### src/rtl/i2c_target.sv
// i2c_target: single-address I2C target bridging the bus onto a byte-wide register port.
// Optional macro I2C_TGT_GLITCH_FILTER_EN adds a 3-sample filter on the synchronized SCL/SDA.
module i2c_target #(
   parameter logic [6:0] ADDR = 7'h50
) (
   input  logic       clk,
   input  logic       reset,
   input  logic       scl_in,
   input  logic       sda_in,
   output logic       sda_oe,
   output logic [7:0] reg_addr,
   output logic [7:0] reg_wdata,
   output logic       reg_wr,
   output logic       reg_rd,
   input  logic [7:0] reg_rdata,
   output logic       busy
);
   typedef enum logic [3:0] {
      S_IDLE, S_ADDR, S_ACK_A, S_WR_PTR, S_ACK_W, S_WR_DATA, S_RD_DATA, S_RD_MACK, S_IGNORE
   } state_t;

   state_t      state_q, state_d;
   logic [1:0]  scl_sync_q, sda_sync_q;
   logic        scl_s, sda_s, scl_p_q, sda_p_q;
   logic [7:0]  sh_q, sh_d, ptr_q, ptr_d, wdata_q, wdata_d;
   logic [3:0]  cnt_q, cnt_d;
   logic        oe_q, oe_d, wr_q, wr_d, rd_q, rd_d, rdcap_q, rnw_q, rnw_d, busy_q, busy_d;
   logic        scl_rise, scl_fall, start, stop, byte_done;
   logic [7:0]  rx_byte;

   // Idle bus level is high, so the synchronizers reset to 1 to avoid a false edge.
   always_ff @(posedge clk or negedge reset) begin
      if (!reset) begin
         scl_sync_q <= '1;
         sda_sync_q <= '1;
      end else begin
         scl_sync_q <= {scl_sync_q[0], scl_in};
         sda_sync_q <= {sda_sync_q[0], sda_in};
      end
   end

`ifdef I2C_TGT_GLITCH_FILTER_EN
   logic [1:0] scl_h_q, sda_h_q;
   logic       scl_f_q, sda_f_q;

   // Output follows only when the current and two previous samples agree.
   assign scl_s = (scl_sync_q[1] == scl_h_q[0] && scl_h_q[0] == scl_h_q[1]) ? scl_sync_q[1] : scl_f_q;
   assign sda_s = (sda_sync_q[1] == sda_h_q[0] && sda_h_q[0] == sda_h_q[1]) ? sda_sync_q[1] : sda_f_q;

   always_ff @(posedge clk or negedge reset) begin
      if (!reset) begin
         scl_h_q <= '1;
         sda_h_q <= '1;
         scl_f_q <= 1'b1;
         sda_f_q <= 1'b1;
      end else begin
         scl_h_q <= {scl_h_q[0], scl_sync_q[1]};
         sda_h_q <= {sda_h_q[0], sda_sync_q[1]};
         scl_f_q <= scl_s;
         sda_f_q <= sda_s;
      end
   end
`else
   assign scl_s = scl_sync_q[1];
   assign sda_s = sda_sync_q[1];
`endif

   // START/STOP require SCL high in both cycles, so a simultaneous SCL edge wins.
   assign scl_rise  = scl_s & ~scl_p_q;
   assign scl_fall  = ~scl_s & scl_p_q;
   assign start     = scl_s & scl_p_q & sda_p_q & ~sda_s;
   assign stop      = scl_s & scl_p_q & ~sda_p_q & sda_s;
   assign byte_done = (cnt_q == 4'd7);
   assign rx_byte   = {sh_q[6:0], sda_s};

   always_ff @(posedge clk or negedge reset) begin
      if (!reset) state_q <= S_IDLE;
      else        state_q <= state_d;
   end

   always_comb begin
      state_d = state_q;
      if (start) state_d = S_ADDR;
      else if (stop) state_d = S_IDLE;
      else begin
         case (state_q)
            S_ADDR:    if (scl_rise && byte_done) state_d = (rx_byte[7:1] == ADDR) ? S_ACK_A : S_IGNORE;
            S_WR_PTR,
            S_WR_DATA: if (scl_rise && byte_done) state_d = S_ACK_W;
            S_ACK_A:   if (scl_fall && oe_q) state_d = rnw_q ? S_RD_DATA : S_WR_PTR;
            S_ACK_W:   if (scl_fall && oe_q) state_d = S_WR_DATA;
            S_RD_DATA: if (scl_fall && cnt_q == 4'd8) state_d = S_RD_MACK;
            S_RD_MACK: if (scl_rise) state_d = sda_s ? S_IGNORE : S_RD_DATA;
            default:   ;
         endcase
      end
   end

   always_comb begin
      oe_d    = oe_q;
      wr_d    = 1'b0;
      rd_d    = 1'b0;
      sh_d    = sh_q;
      cnt_d   = cnt_q;
      ptr_d   = ptr_q;
      wdata_d = wdata_q;
      rnw_d   = rnw_q;
      busy_d  = busy_q;
      if (wr_q || rdcap_q) ptr_d = ptr_q + 8'd1;
      if (rdcap_q) sh_d = reg_rdata;
      if (start) begin
         oe_d   = 1'b0;
         cnt_d  = '0;
         busy_d = 1'b1;
      end else if (stop) begin
         oe_d   = 1'b0;
         busy_d = 1'b0;
      end else begin
         case (state_q)
            S_ADDR, S_WR_PTR, S_WR_DATA: if (scl_rise) begin
               sh_d  = rx_byte;
               cnt_d = cnt_q + 4'd1;
               if (byte_done) begin
                  cnt_d = '0;
                  if (state_q == S_ADDR)   rnw_d = sda_s;
                  if (state_q == S_WR_PTR) ptr_d = rx_byte;
                  if (state_q == S_WR_DATA) begin
                     wr_d    = 1'b1;
                     wdata_d = rx_byte;
                  end
               end
            end
            S_ACK_A, S_ACK_W: begin
               if (scl_rise && oe_q && rnw_q && state_q == S_ACK_A) rd_d = 1'b1;
               if (scl_fall) begin
                  if (!oe_q) oe_d = 1'b1;
                  // Closing edge of a read ACK is also the first data-bit edge.
                  else if (state_q == S_ACK_A && rnw_q) begin
                     oe_d  = ~sh_q[7];
                     sh_d  = {sh_q[6:0], 1'b0};
                     cnt_d = 4'd1;
                  end else oe_d = 1'b0;
               end
            end
            S_RD_DATA: if (scl_fall) begin
               if (cnt_q == 4'd8) begin
                  oe_d  = 1'b0;
                  cnt_d = '0;
               end else begin
                  oe_d  = ~sh_q[7];
                  sh_d  = {sh_q[6:0], 1'b0};
                  cnt_d = cnt_q + 4'd1;
               end
            end
            S_RD_MACK: if (scl_rise && !sda_s) rd_d = 1'b1;
            default:   ;
         endcase
      end
   end

   always_ff @(posedge clk or negedge reset) begin
      if (!reset) begin
         scl_p_q <= 1'b1;
         sda_p_q <= 1'b1;
         sh_q    <= '0;
         cnt_q   <= '0;
         ptr_q   <= '0;
         wdata_q <= '0;
         oe_q    <= 1'b0;
         wr_q    <= 1'b0;
         rd_q    <= 1'b0;
         rdcap_q <= 1'b0;
         rnw_q   <= 1'b0;
         busy_q  <= 1'b0;
      end else begin
         scl_p_q <= scl_s;
         sda_p_q <= sda_s;
         sh_q    <= sh_d;
         cnt_q   <= cnt_d;
         ptr_q   <= ptr_d;
         wdata_q <= wdata_d;
         oe_q    <= oe_d;
         wr_q    <= wr_d;
         rd_q    <= rd_d;
         rdcap_q <= rd_q;
         rnw_q   <= rnw_d;
         busy_q  <= busy_d;
      end
   end

   assign sda_oe    = oe_q & reset;
   assign reg_addr  = ptr_q;
   assign reg_wdata = wdata_q;
   assign reg_wr    = wr_q;
   assign reg_rd    = rd_q;
   assign busy      = busy_q;
endmodule

### config.mk
export PLATFORM = ihp-sg13g2
export DESIGN_NAME = i2c_target
export DESIGN_NICKNAME = d
export VERILOG_FILES = /design/src/rtl/i2c_target.sv
export SDC_FILE = /design/constraint.sdc
export NUM_CORES = 1
export LEC_CHECK = 0
export BUFFER_PORTS_ARGS = -buffer_cell sg13g2_buf_2
export CAP_MARGIN = 20
export CORE_UTILIZATION = 35
export DETAILED_ROUTE_END_ITERATION = 8
export PLACE_DENSITY = 0.57
export SETUP_SLACK_MARGIN = 0.1
export SLEW_MARGIN = 25
export SYNTH_ARGS = -nofsm -noshare
export SYNTH_HDL_FRONTEND = slang
export SYNTH_SLANG_ARGS = --single-unit
### constraint.sdc
create_clock -name clk -period 1.5 [get_ports clk]
set_input_delay 0.3 -clock clk [delete_from_list [all_inputs] [get_ports clk]]
set_output_delay 0.3 -clock clk [all_outputs]
set_load 0.1 [all_outputs]
==> results.sh, run 1 <==
export IMPL_status="finished clean"
export IMPL_die_h_um=144
export IMPL_antenna_cells=0
export IMPL_final_net_count=327
export IMPL_cts_tree="done"
export IMPL_synth_main_ff_cell="dfrbpq_1"
export IMPL_clkTransAtPathRegs_ns=0.05
export IMPL_min_delay_start="sda_in"
export IMPL_cts_buffers=9
export IMPL_die_area_sq_um=20800
export IMPL_dp_hpwl_um=5890
export IMPL_period_share=0.866
export IMPL_syn_inst=246
export IMPL_reg2regPathDepth=8
export IMPL_grt_antenna_before_repair=0
export IMPL_synth_warnings=1
export IMPL_arrival_ns=1.39
export IMPL_hp_class="in -> reg"
export IMPL_postLayoutCoreUtil=0.419
export IMPL_hold_path_endpoint="sda_sync_q[0]"
export IMPL_tns_ns=0
export IMPL_nWellTaps=0
export IMPL_ys_types=32
export IMPL_cp_slowest_stage_delay_ns=0.26
export IMPL_port_buffers=31
export IMPL_p_leak_nw=436
export IMPL_powerDensity_nw_per_um2=494
export IMPL_die_x_um=144
export IMPL_worst_pin_slew_ns=0.260
export IMPL_syn_area_sq_um=4180
export IMPL_synth_most_common_cell="dfrbpq_1"
export IMPL_p_sw_mw=0.408
export IMPL_layout_drive_gt1_share=0.172
export IMPL_wl_um=7670
export IMPL_gr_total_overflow=0
export IMPL_slew_viol_final=0
export IMPL_worstSetupPathType="reg -> reg"
export IMPL_cp_max_fo=8
export IMPL_worstPathCellList="buf_1 > nor2b_1 > a21o_1 > a221oi_1 > buf_2 > mux2_1 > inv_1 > nor4_1"
export IMPL_first_global_vias=1975
export IMPL_finalWorstPathRequiredPeriod_ns=1.30
export IMPL_r2r_setup_slack_ns=0.20
export IMPL_cts_hold_buf=0
export IMPL_finClkSkew_ns=0.00826
export IMPL_firstDrtPassIters=4
export IMPL_root_buffer="buf_4"
export IMPL_intPower_mw=1.98
export IMPL_swShare=0.171
export IMPL_gp_congestion=0.477
export IMPL_clock_latency_ns=0.23
export IMPL_drtIter0Drc=144
export IMPL_cts_sinks=44
export IMPL_cp_end_kind="register"
export IMPL_crit_reg2reg_launch="state_q[1]"
export IMPL_grt_max_degree=9
export IMPL_grt_pass1_wl_um=12400
export IMPL_cp_slowest_cell="dfrbpq_1"
export IMPL_rows=28
export IMPL_irDropWorstVdd_mv=7.74
export IMPL_htree_levels=3
export IMPL_post_drt_wl_per_cell_um=24.0
export IMPL_ant_nets=0
export IMPL_hold_depth=2
export IMPL_drc=0
export IMPL_worstSetupStartpointType="register"
export IMPL_syn_avg_cell_area_sq_um=17.0
export IMPL_drv_fanout=0
export IMPL_rsz0062_at_grt="yes"
export IMPL_maxSlewHeadroom=0.896
export IMPL_hold_violations=0
export IMPL_areaGrowthSynthToFinish_pct=15.6
export IMPL_yosys_area_top_type="dfrbpq_1"
export IMPL_pwr_share_clk=0.219
export IMPL_power_frac_seq=0.717
export IMPL_yosysTopAreaCellShare=0.516
export IMPL_power_frac_comb=0.064
export IMPL_required_ns=1.59
export IMPL_max_freq_ghz=0.770
export IMPL_rr_endpoint="cnt_q[2]"
export IMPL_boundaryPins=32
export IMPL_post_drt_via_cell_ratio=6.10
export IMPL_syn_nets=258
export IMPL_setup_viol=0
export IMPL_synth_area_leaders="dfrbpq_1 52%, o21ai_1 5.9%, mux2_1 5.2%, a21oi_1 4.3%, nor2_1 3.6%"
export IMPL_synthTopCellsByCount="44 x dfrbpq_1, 27 x o21ai_1, 21 x nor2_1, 20 x a21oi_1, 19 x nand2_1"
export IMPL_cap_violations=0
export IMPL_ys_seq_elements=44
export IMPL_fillers=730
export IMPL_grt_usage=0.0520
export IMPL_yosysSeqAreaShare=0.516
export IMPL_vias=1951
export IMPL_coreArea_sq_um=11500
export IMPL_clk_path_buf_depth=2
export IMPL_initial_utilization=0.362
-- kinds of logic (layout without fill, tap and decap cells) --
kind of cell / after synthesis / after routing / share of synthesized area
AO/OA/AOI/OAI: 56 / 56 / 0.130
XOR/XNOR: 8 / 8 / 0.0278
buffers and inverters: 26 / 100 / 0.0534
flip-flops: 44 / 44 / 0.516
multiplexers: 13 / 13 / 0.0569
AND/OR/NAND/NOR: 99 / 99 / 0.216
-- routing by layer --
layer / share of wire / wire length (um) / track usage
Metal4: 0.026 / 197 / 0.00110
Metal2: 0.53 / 4050 / 0.131
Metal3: 0.45 / 3420 / 0.0818
Metal5: 0.00013 / 1 / 0
-- flip-flops by register name (all words and copies together) (netlist names) --
| name | count |
|---|---|
| busy | 1 |
| state_q | 4 |
| rdcap_q | 1 |
| reg_wr | 1 |
| reg_rd | 1 |
| sh_q | 8 |
| oe_q | 1 |
| rnw_q | 1 |
| sda_sync_q | 2 |
| cnt_q | 4 |
| scl_p_q | 1 |
| reg_wdata | 8 |
| sda_p_q | 1 |
| scl_sync_q | 2 |
| reg_addr | 8 |
-- worst max-delay path, delay by kind of cell (launching register included) --
family / cells / cell delay, ns
AND/OR/NAND/NOR: 2 / 0.26
buffers and inverters: 3 / 0.30
AO/OA/AOI/OAI: 2 / 0.20
flip-flops: 1 / 0.26
multiplexers: 1 / 0.14
-- through the flow --
| stage | instances | total power [mW] | hold slack [ns] | setup slack [ns] | instance area, sq um |
|---|---|---|---|---|---|
| 2_1_floorplan | 246 | 1.81 | 0.184 | 0.149 | 4180 |
| 3_3_place_gp | 299 | 1.88 | 0.184 | 0.0624 | 4600 |
| 3_5_place_dp | 299 | 1.88 | 0.190 | 0.0826 | 4600 |
| 4_1_cts | 317 | 2.40 | 0.155 | 0.124 | 4800 |
| 5_1_grt | 320 | 2.47 | 0.140 | 0.0843 | 4830 |
| 6_report | 320 | 2.39 | 0.166 | 0.202 | 4830 |
-- layout by cell type, fill, tap and decap left out, drive strengths merged --
master	count
a21o	3
a21oi	20
a221oi	4
a22oi	2
and2	3
and3	4
and4	1
buf	83
dfrbpq	44
inv	17
mux2	13
nand2	19
nand2b	8
nand3	14
nand3b	2
nand4	2
nor2	21
nor2b	12
nor3	4
nor4	4
o21ai	27
or2	1
or3	2
or4	2
xnor2	5
xor2	3
-- how the worst max path moves through the flow --
stage           startpoint     endpoint
5_1_grt           cnt_q[1]  reg_addr[2]
3_5_place_dp    state_q[0]      sh_q[3]
2_1_floorplan  reg_addr[1]  reg_addr[7]
6_report        state_q[1]     cnt_q[2]
3_3_place_gp    state_q[0]      sh_q[7]
4_1_cts         state_q[2]     cnt_q[2]
-- cell type report --
class / instances / area [sq um] / area share
inverters: 13 / 70.8 / 0.0146
repair buffers: 71 / 619 / 0.128
clock inverters: 4 / 21.8 / 0.00451
clock buffers: 12 / 152 / 0.0315
multi-input cells: 176 / 1810 / 0.374
flip-flops and latches: 44 / 2160 / 0.448
-- power groups by stage --
stage / Sequential, mW / Clock, mW / Combinational (mW)
global route: 1.72 / 0.584 / 0.172
finish: 1.71 / 0.522 / 0.153
global placement: 1.73 / 0 / 0.151
CTS: 1.71 / 0.539 / 0.153
floorplan: 1.72 / 0 / 0.0894
detailed placement: 1.73 / 0 / 0.151
-- what timing repair did --
item                                   in CTS  in global routing
pin swaps                                   1                  3
endpoints found under the hold margin       0                  0
resized for setup                           0                  6
setup buffers                               2                  3
setup endpoints to repair                   5                 17
Note: power is estimated with default switching activity, not from simulation.
==> run 2: changes to the inputs <==
--- a/config.mk
+++ b/config.mk
@@ -8,6 +8,7 @@
 export BUFFER_PORTS_ARGS = -buffer_cell sg13g2_buf_2
 export CAP_MARGIN = 20
 export CORE_UTILIZATION = 35
+export CTS_BUF_LIST = sg13g2_buf_8
 export DETAILED_ROUTE_END_ITERATION = 8
 export PLACE_DENSITY = 0.57
 export SETUP_SLACK_MARGIN = 0.1
==> run 2 against run 1 <==
Against the previous run: non-clock buffer count stayed put; maximum frequency rose by 0.71%; core utilization grew 0.65 points; worst hold slack better by 0.030 ns; register-to-register slack is essentially flat; sequential cell count unchanged; combinational power barely moved; final cell count unchanged; routed wire length grew 0.30%; global-route usage about the same; cell area grew 1.5%.
==> results.sh, run 2 (same netlist as run 1, synthesis figures left out) <==
export IMPL_grt_antenna_before_repair=0
export IMPL_clkTransAtPathRegs_ns=0.03
export IMPL_grt_max_degree=9
export IMPL_post_drt_via_cell_ratio=6.04
export IMPL_final_cells=320
export IMPL_drc=0
export IMPL_cap_violations=0
export IMPL_wl_um=7690
export IMPL_firstDrtPassIters=4
export IMPL_dp_cells=299
export IMPL_clock_latency_ns=0.17
export IMPL_areaGrowthSynthToFinish_pct=17.4
export IMPL_cp_slowest_stage_delay_ns=0.25
export IMPL_stdcell_area_sq_um=4910
export IMPL_grt_pass1_wl_um=12500
export IMPL_cts_hold_buf=0
export IMPL_rsz0062_at_grt="yes"
export IMPL_worst_pin_slew_ns=0.288
export IMPL_placed_cell_area_sq_um=4600
export IMPL_mostFrequentLayoutCell="dfrbpq_1"
export IMPL_tns_ns=0
export IMPL_worstPathCellList="buf_1 > nor2b_1 > a21o_1 > a221oi_1 > buf_2 > mux2_1 > inv_1 > nor4_1"
export IMPL_cp_max_fo=8
export IMPL_cts_buffers=9
export IMPL_required_ns=1.53
export IMPL_dp_hpwl_um=5890
export IMPL_die_x_um=144
export IMPL_root_buffer="buf_8"
export IMPL_powerDensity_nw_per_um2=536
export IMPL_irDropWorstVdd_mv=8.25
export IMPL_status="finished clean"
export IMPL_setup_viol=0
export IMPL_die_h_um=144
export IMPL_vias=1934
export IMPL_rows=28
export IMPL_cts_sinks=44
export IMPL_port_buffers=31
export IMPL_htree_levels=3
export IMPL_clk_path_buf_depth=2
export IMPL_ant_nets=0
export IMPL_nWellTaps=0
export IMPL_period_share=0.860
export IMPL_finClkSkew_ns=0.00521
export IMPL_final_net_count=327
export IMPL_grt_usage=0.0521
export IMPL_drtIter0Drc=151
export IMPL_boundaryPins=32
export IMPL_layout_drive_gt1_share=0.169
export IMPL_gr_total_overflow=0
export IMPL_finalWorstPathRequiredPeriod_ns=1.29
export IMPL_layout_common_cells="41 x dfrbpq_1, 36 x buf_2, 34 x buf_1"
export IMPL_arrival_ns=1.32
export IMPL_slew_viol_final=0
export IMPL_cp_end_kind="register"
export IMPL_post_drt_wl_per_cell_um=24.0
export IMPL_hold_violations=0
export IMPL_worstSetupPathType="reg -> reg"
export IMPL_coreArea_sq_um=11500
export IMPL_initial_utilization=0.362
export IMPL_cp_slowest_cell="dfrbpq_1"
export IMPL_worstSetupStartpointType="register"
export IMPL_first_global_vias=1984
export IMPL_die_area_sq_um=20800
export IMPL_maxSlewHeadroom=0.885
export IMPL_gp_congestion=0.477
export IMPL_max_freq_ghz=0.776
export IMPL_p_leak_nw=433
export IMPL_hp_class="reg -> reg"
export IMPL_antenna_cells=0
export IMPL_cts_tree="done"
export IMPL_drv_fanout=0
==> run 2: stage by stage <==
step                worst slack [ns]  total power [mW]   util  hold WS, ns
floorplan                      0.149              1.81      -        0.184
detailed placement            0.0826              1.88  0.399        0.190
global placement              0.0624              1.88  0.399        0.184
global route                  0.0774              2.73  0.425        0.202
CTS                            0.128              2.66  0.422        0.199
finish                         0.211              2.63  0.425        0.196
==> run 2: layout make-up <==
cell class,instances,area (sq um)
fill,730,6630
sequential,44,2160
multi-input combinational,176,1810
timing repair buffer,71,619
clock buffer,9,212
inverter,13,70.8
clock inverter,7,38.1
==> run 2: repair_timing <==
action,in CTS,in global routing
setup endpoints to repair,5,17
setup buffers,2,3
pin swaps,1,2
gates resized for setup,0,5
==> run 2: worst max-delay path: cells and delay by family (launching register included) <==
family,cells,cell delay (ns)
buffers and inverters,3,0.30
flip-flops,1,0.25
multiplexers,1,0.14
AO/OA/AOI/OAI,2,0.20
AND/OR/NAND/NOR,2,0.26
==> run 2: path summary, 6_finish.rpt <==
check,start,to,slack (ns),cells after the start
setup / recovery,state_q[1],cnt_q[2],0.21,8
hold / removal,scl_sync_q[0],scl_sync_q[1],0.20,0
setup reg to reg,state_q[1],cnt_q[2],0.21,8
hold reg to reg,scl_sync_q[0],scl_sync_q[1],0.20,0
max in group asynchronous,reset,cnt_q[1],0.68,3
min in group asynchronous,reset,sda_p_q,0.33,1
==> run 2: power by group <==
group	internal, mW	switching, mW	total [mW]
clock	0.455	0.305	0.760
sequential	1.67	0.0508	1.72
combinational	0.0667	0.0859	0.153
total	2.19	0.441	2.63
==> run 2: metal layers <==
metal   share of wire  global-route usage  routed length, um
Metal2           0.53               0.131               4080
Metal3           0.45              0.0825               3470
Metal4          0.018             0.00110                138
Metal5              0                   0                  0
==> run 3: changes to the inputs <==
--- a/config.mk
+++ b/config.mk
@@ -5,12 +5,13 @@
 export SDC_FILE = /design/constraint.sdc
 export NUM_CORES = 1
 export LEC_CHECK = 0
+export ABC_AREA = 1
 export BUFFER_PORTS_ARGS = -buffer_cell sg13g2_buf_2
 export CAP_MARGIN = 20
 export CORE_UTILIZATION = 35
 export CTS_BUF_LIST = sg13g2_buf_8
 export DETAILED_ROUTE_END_ITERATION = 8
-export PLACE_DENSITY = 0.57
+export PLACE_DENSITY = 0.58
 export SETUP_SLACK_MARGIN = 0.1
 export SLEW_MARGIN = 25
 export SYNTH_ARGS = -nofsm -noshare
==> run 3 against run 2 <==
Against the previous run: synthesized area down 1.3%; via count grew 4.4%; worst hold slack worse by 0.0045 ns; cell area is 1.9% lower; clock skew down 0.0028 ns; die area shrank 0.99%; core utilization decreased by 0.45 points; register-to-register slack about the same; worst setup slack worse by 0.0034 ns; critical path type unchanged; largest power group unchanged.
==> results.sh, run 3 <==
export IMPL_vias=2020
export IMPL_synth_xor_area_share=0.00704
export IMPL_ant_nets=0
export IMPL_grt_pass1_wl_um=12000
export IMPL_finalWorstPathRequiredPeriod_ns=1.29
export IMPL_synth_warnings=1
export IMPL_stdcell_area_sq_um=4810
export IMPL_status="finished clean"
export IMPL_synth_comb_area_leader="simple AND/OR/NAND/NOR gates"
export IMPL_post_drt_via_cell_ratio=5.80
export IMPL_firstDrtPassIters=4
export IMPL_cp_max_fo=7
export IMPL_gr_total_overflow=0
export IMPL_fin_ws_ns=0.207
export IMPL_clk_path_buf_depth=2
export IMPL_final_net_count=358
export IMPL_hp_class="reg -> reg"
export IMPL_ys_types=27
export IMPL_holdWs_ns=0.191
export IMPL_clock_latency_ns=0.18
export IMPL_synthSimpleGateAreaFrac=0.321
export IMPL_powerDensity_nw_per_um2=612
export IMPL_yosysTopAreaCellShare=0.522
export IMPL_rsz0062_at_grt="yes"
export IMPL_synth_area_leaders="dfrbpq_1 52%, nand2_1 11%, nand3_1 5.9%, nor2_1 5.8%, inv_1 4.6%"
export IMPL_cap_violations=0
export IMPL_multi_input_area_sq_um=1700
export IMPL_synth_main_ff_cell="dfrbpq_1"
export IMPL_placed_cell_area_sq_um=4530
export IMPL_p_leak_nw=431
export IMPL_maxSlewHeadroom=0.889
export IMPL_clkTransAtPathRegs_ns=0.03
export IMPL_dp_cells=330
export IMPL_cp_slowest_cell="nand4_1"
export IMPL_cts_sinks=44
export IMPL_mostFrequentLayoutCell="nand2_1"
export IMPL_finClkSkew_ns=0.00246
export IMPL_yosysSeqAreaShare=0.522
export IMPL_tns_ns=0
export IMPL_drc=0
export IMPL_cp_end_kind="register"
export IMPL_syn_avg_cell_area_sq_um=14.5
export IMPL_ys_seq_elements=44
export IMPL_antenna_cells=0
export IMPL_yosys_area_top_type="dfrbpq_1"
export IMPL_worstSetupPathType="reg -> reg"
export IMPL_cp_slowest_stage_delay_ns=0.28
export IMPL_wl_um=7530
export IMPL_post_drt_wl_per_cell_um=21.6
export IMPL_first_global_vias=2047
export IMPL_htree_levels=3
export IMPL_seq_area_sq_um=2160
export IMPL_worstPathCellList="inv_8 > nor3_2 > nand4_1 > a21oi_2 > buf_1 > nor3_1 > nor2_1 > nand2_2"
export IMPL_syn_nets=297
export IMPL_layout_drive_gt1_share=0.178
export IMPL_root_buffer="buf_8"
export IMPL_synth_mux_area_frac=0
export IMPL_grt_antenna_before_repair=0
export IMPL_cts_buffers=9
export IMPL_fillers=744
export IMPL_port_buffers=31
export IMPL_cts_hold_buf=0
export IMPL_areaGrowthSynthToFinish_pct=16.6
export IMPL_setup_viol=0
export IMPL_irDropWorstVdd_mv=6.15
export IMPL_cts_tree="done"
export IMPL_synthTopCellsByCount="62 x nand2_1, 44 x dfrbpq_1, 35 x inv_1, 33 x nor2_1, 27 x nand3_1"
export IMPL_die_area_sq_um=20600
export IMPL_synth_compound_area_frac=0.0818
export IMPL_boundaryPins=32
export IMPL_grt_usage=0.0527
export IMPL_worstSetupStartpointType="register"
export IMPL_layout_common_cells="62 x nand2_1, 42 x dfrbpq_1, 39 x inv_1"
export IMPL_max_freq_ghz=0.774
export IMPL_coreArea_sq_um=11400
export IMPL_pre_cts_slack_ns=0.182
export IMPL_hold_violations=0
export IMPL_final_cells=348
export IMPL_die_h_um=144
export IMPL_synth_most_common_cell="nand2_1"
export IMPL_slew_viol_final=0
export IMPL_syn_area_sq_um=4130
export IMPL_dp_hpwl_um=5920
export IMPL_drtIter0Drc=111
export IMPL_arrival_ns=1.35
export IMPL_period_share=0.862
export IMPL_nWellTaps=0
export IMPL_syn_inst=285
export IMPL_grt_max_degree=9
export IMPL_rows=28
export IMPL_initial_utilization=0.361
export IMPL_gp_congestion=0.473
export IMPL_drv_fanout=0
export IMPL_worst_pin_slew_ns=0.279
export IMPL_required_ns=1.56
export IMPL_die_x_um=144
==> run 3: stage by stage <==
step	util	power (mW)
after detailed placement	0.397	2.20
final	0.421	2.94
after CTS	0.417	2.96
after global placement	0.397	2.19
after global routing	0.421	3.06
after floorplan	-	2.08
==> run 3: cell families after synthesis <==
| logic type | Yosys count |
|---|---|
| compound gates | 36 |
| flops | 44 |
| xor+xnor | 2 |
| simple gates | 160 |
| buf+inv | 43 |
==> run 3: metal layers <==
metal	track usage	wire, um
Metal2	0.127	3870
Metal3	0.0882	3510
Metal4	0	156
Metal5	0	0
==> run 3: cell type report <==
type	count	share of cell area
sequential	44	0.449
multi-input combinational	198	0.353
timing repair buffer	54	0.101
inverter	39	0.0486
clock buffer	9	0.0441
clock inverter	4	0.00452
==> run 3: final timing paths <==
check                      cells past startpoint          start  slack [ns]       endpoint
min in group asynchronous                      1          reset        0.34       cnt_q[3]
max in group asynchronous                      3          reset        0.65   reg_wdata[5]
setup reg to reg                               8     state_q[1]        0.21        sh_q[6]
hold / removal                                 0  sda_sync_q[0]        0.19  sda_sync_q[1]
hold reg to reg                                0  sda_sync_q[0]        0.19  sda_sync_q[1]
setup / recovery                               8     state_q[1]        0.21        sh_q[6]
==> run 3: critical path: cells and delay by family (launching register included) <==
| kind | cells | cell delay (ns) |
|---|---|---|
| buffers and inverters | 2 | 0.21 |
| and+or+nand+nor | 5 | 0.60 |
| AOI/OAI and AO/OA | 1 | 0.13 |
| DFF | 1 | 0.25 |
==> run 3: timing repair <==
item,4_1_cts,5_1_grt
setup endpoints to repair,0,9
setup buffers,0,5
resized for setup,0,1
==> run 3: power breakdown <==
part	switching [mW]	internal [mW]
Clock	0.306	0.448
Sequential	0.0778	1.79
Combinational	0.205	0.113
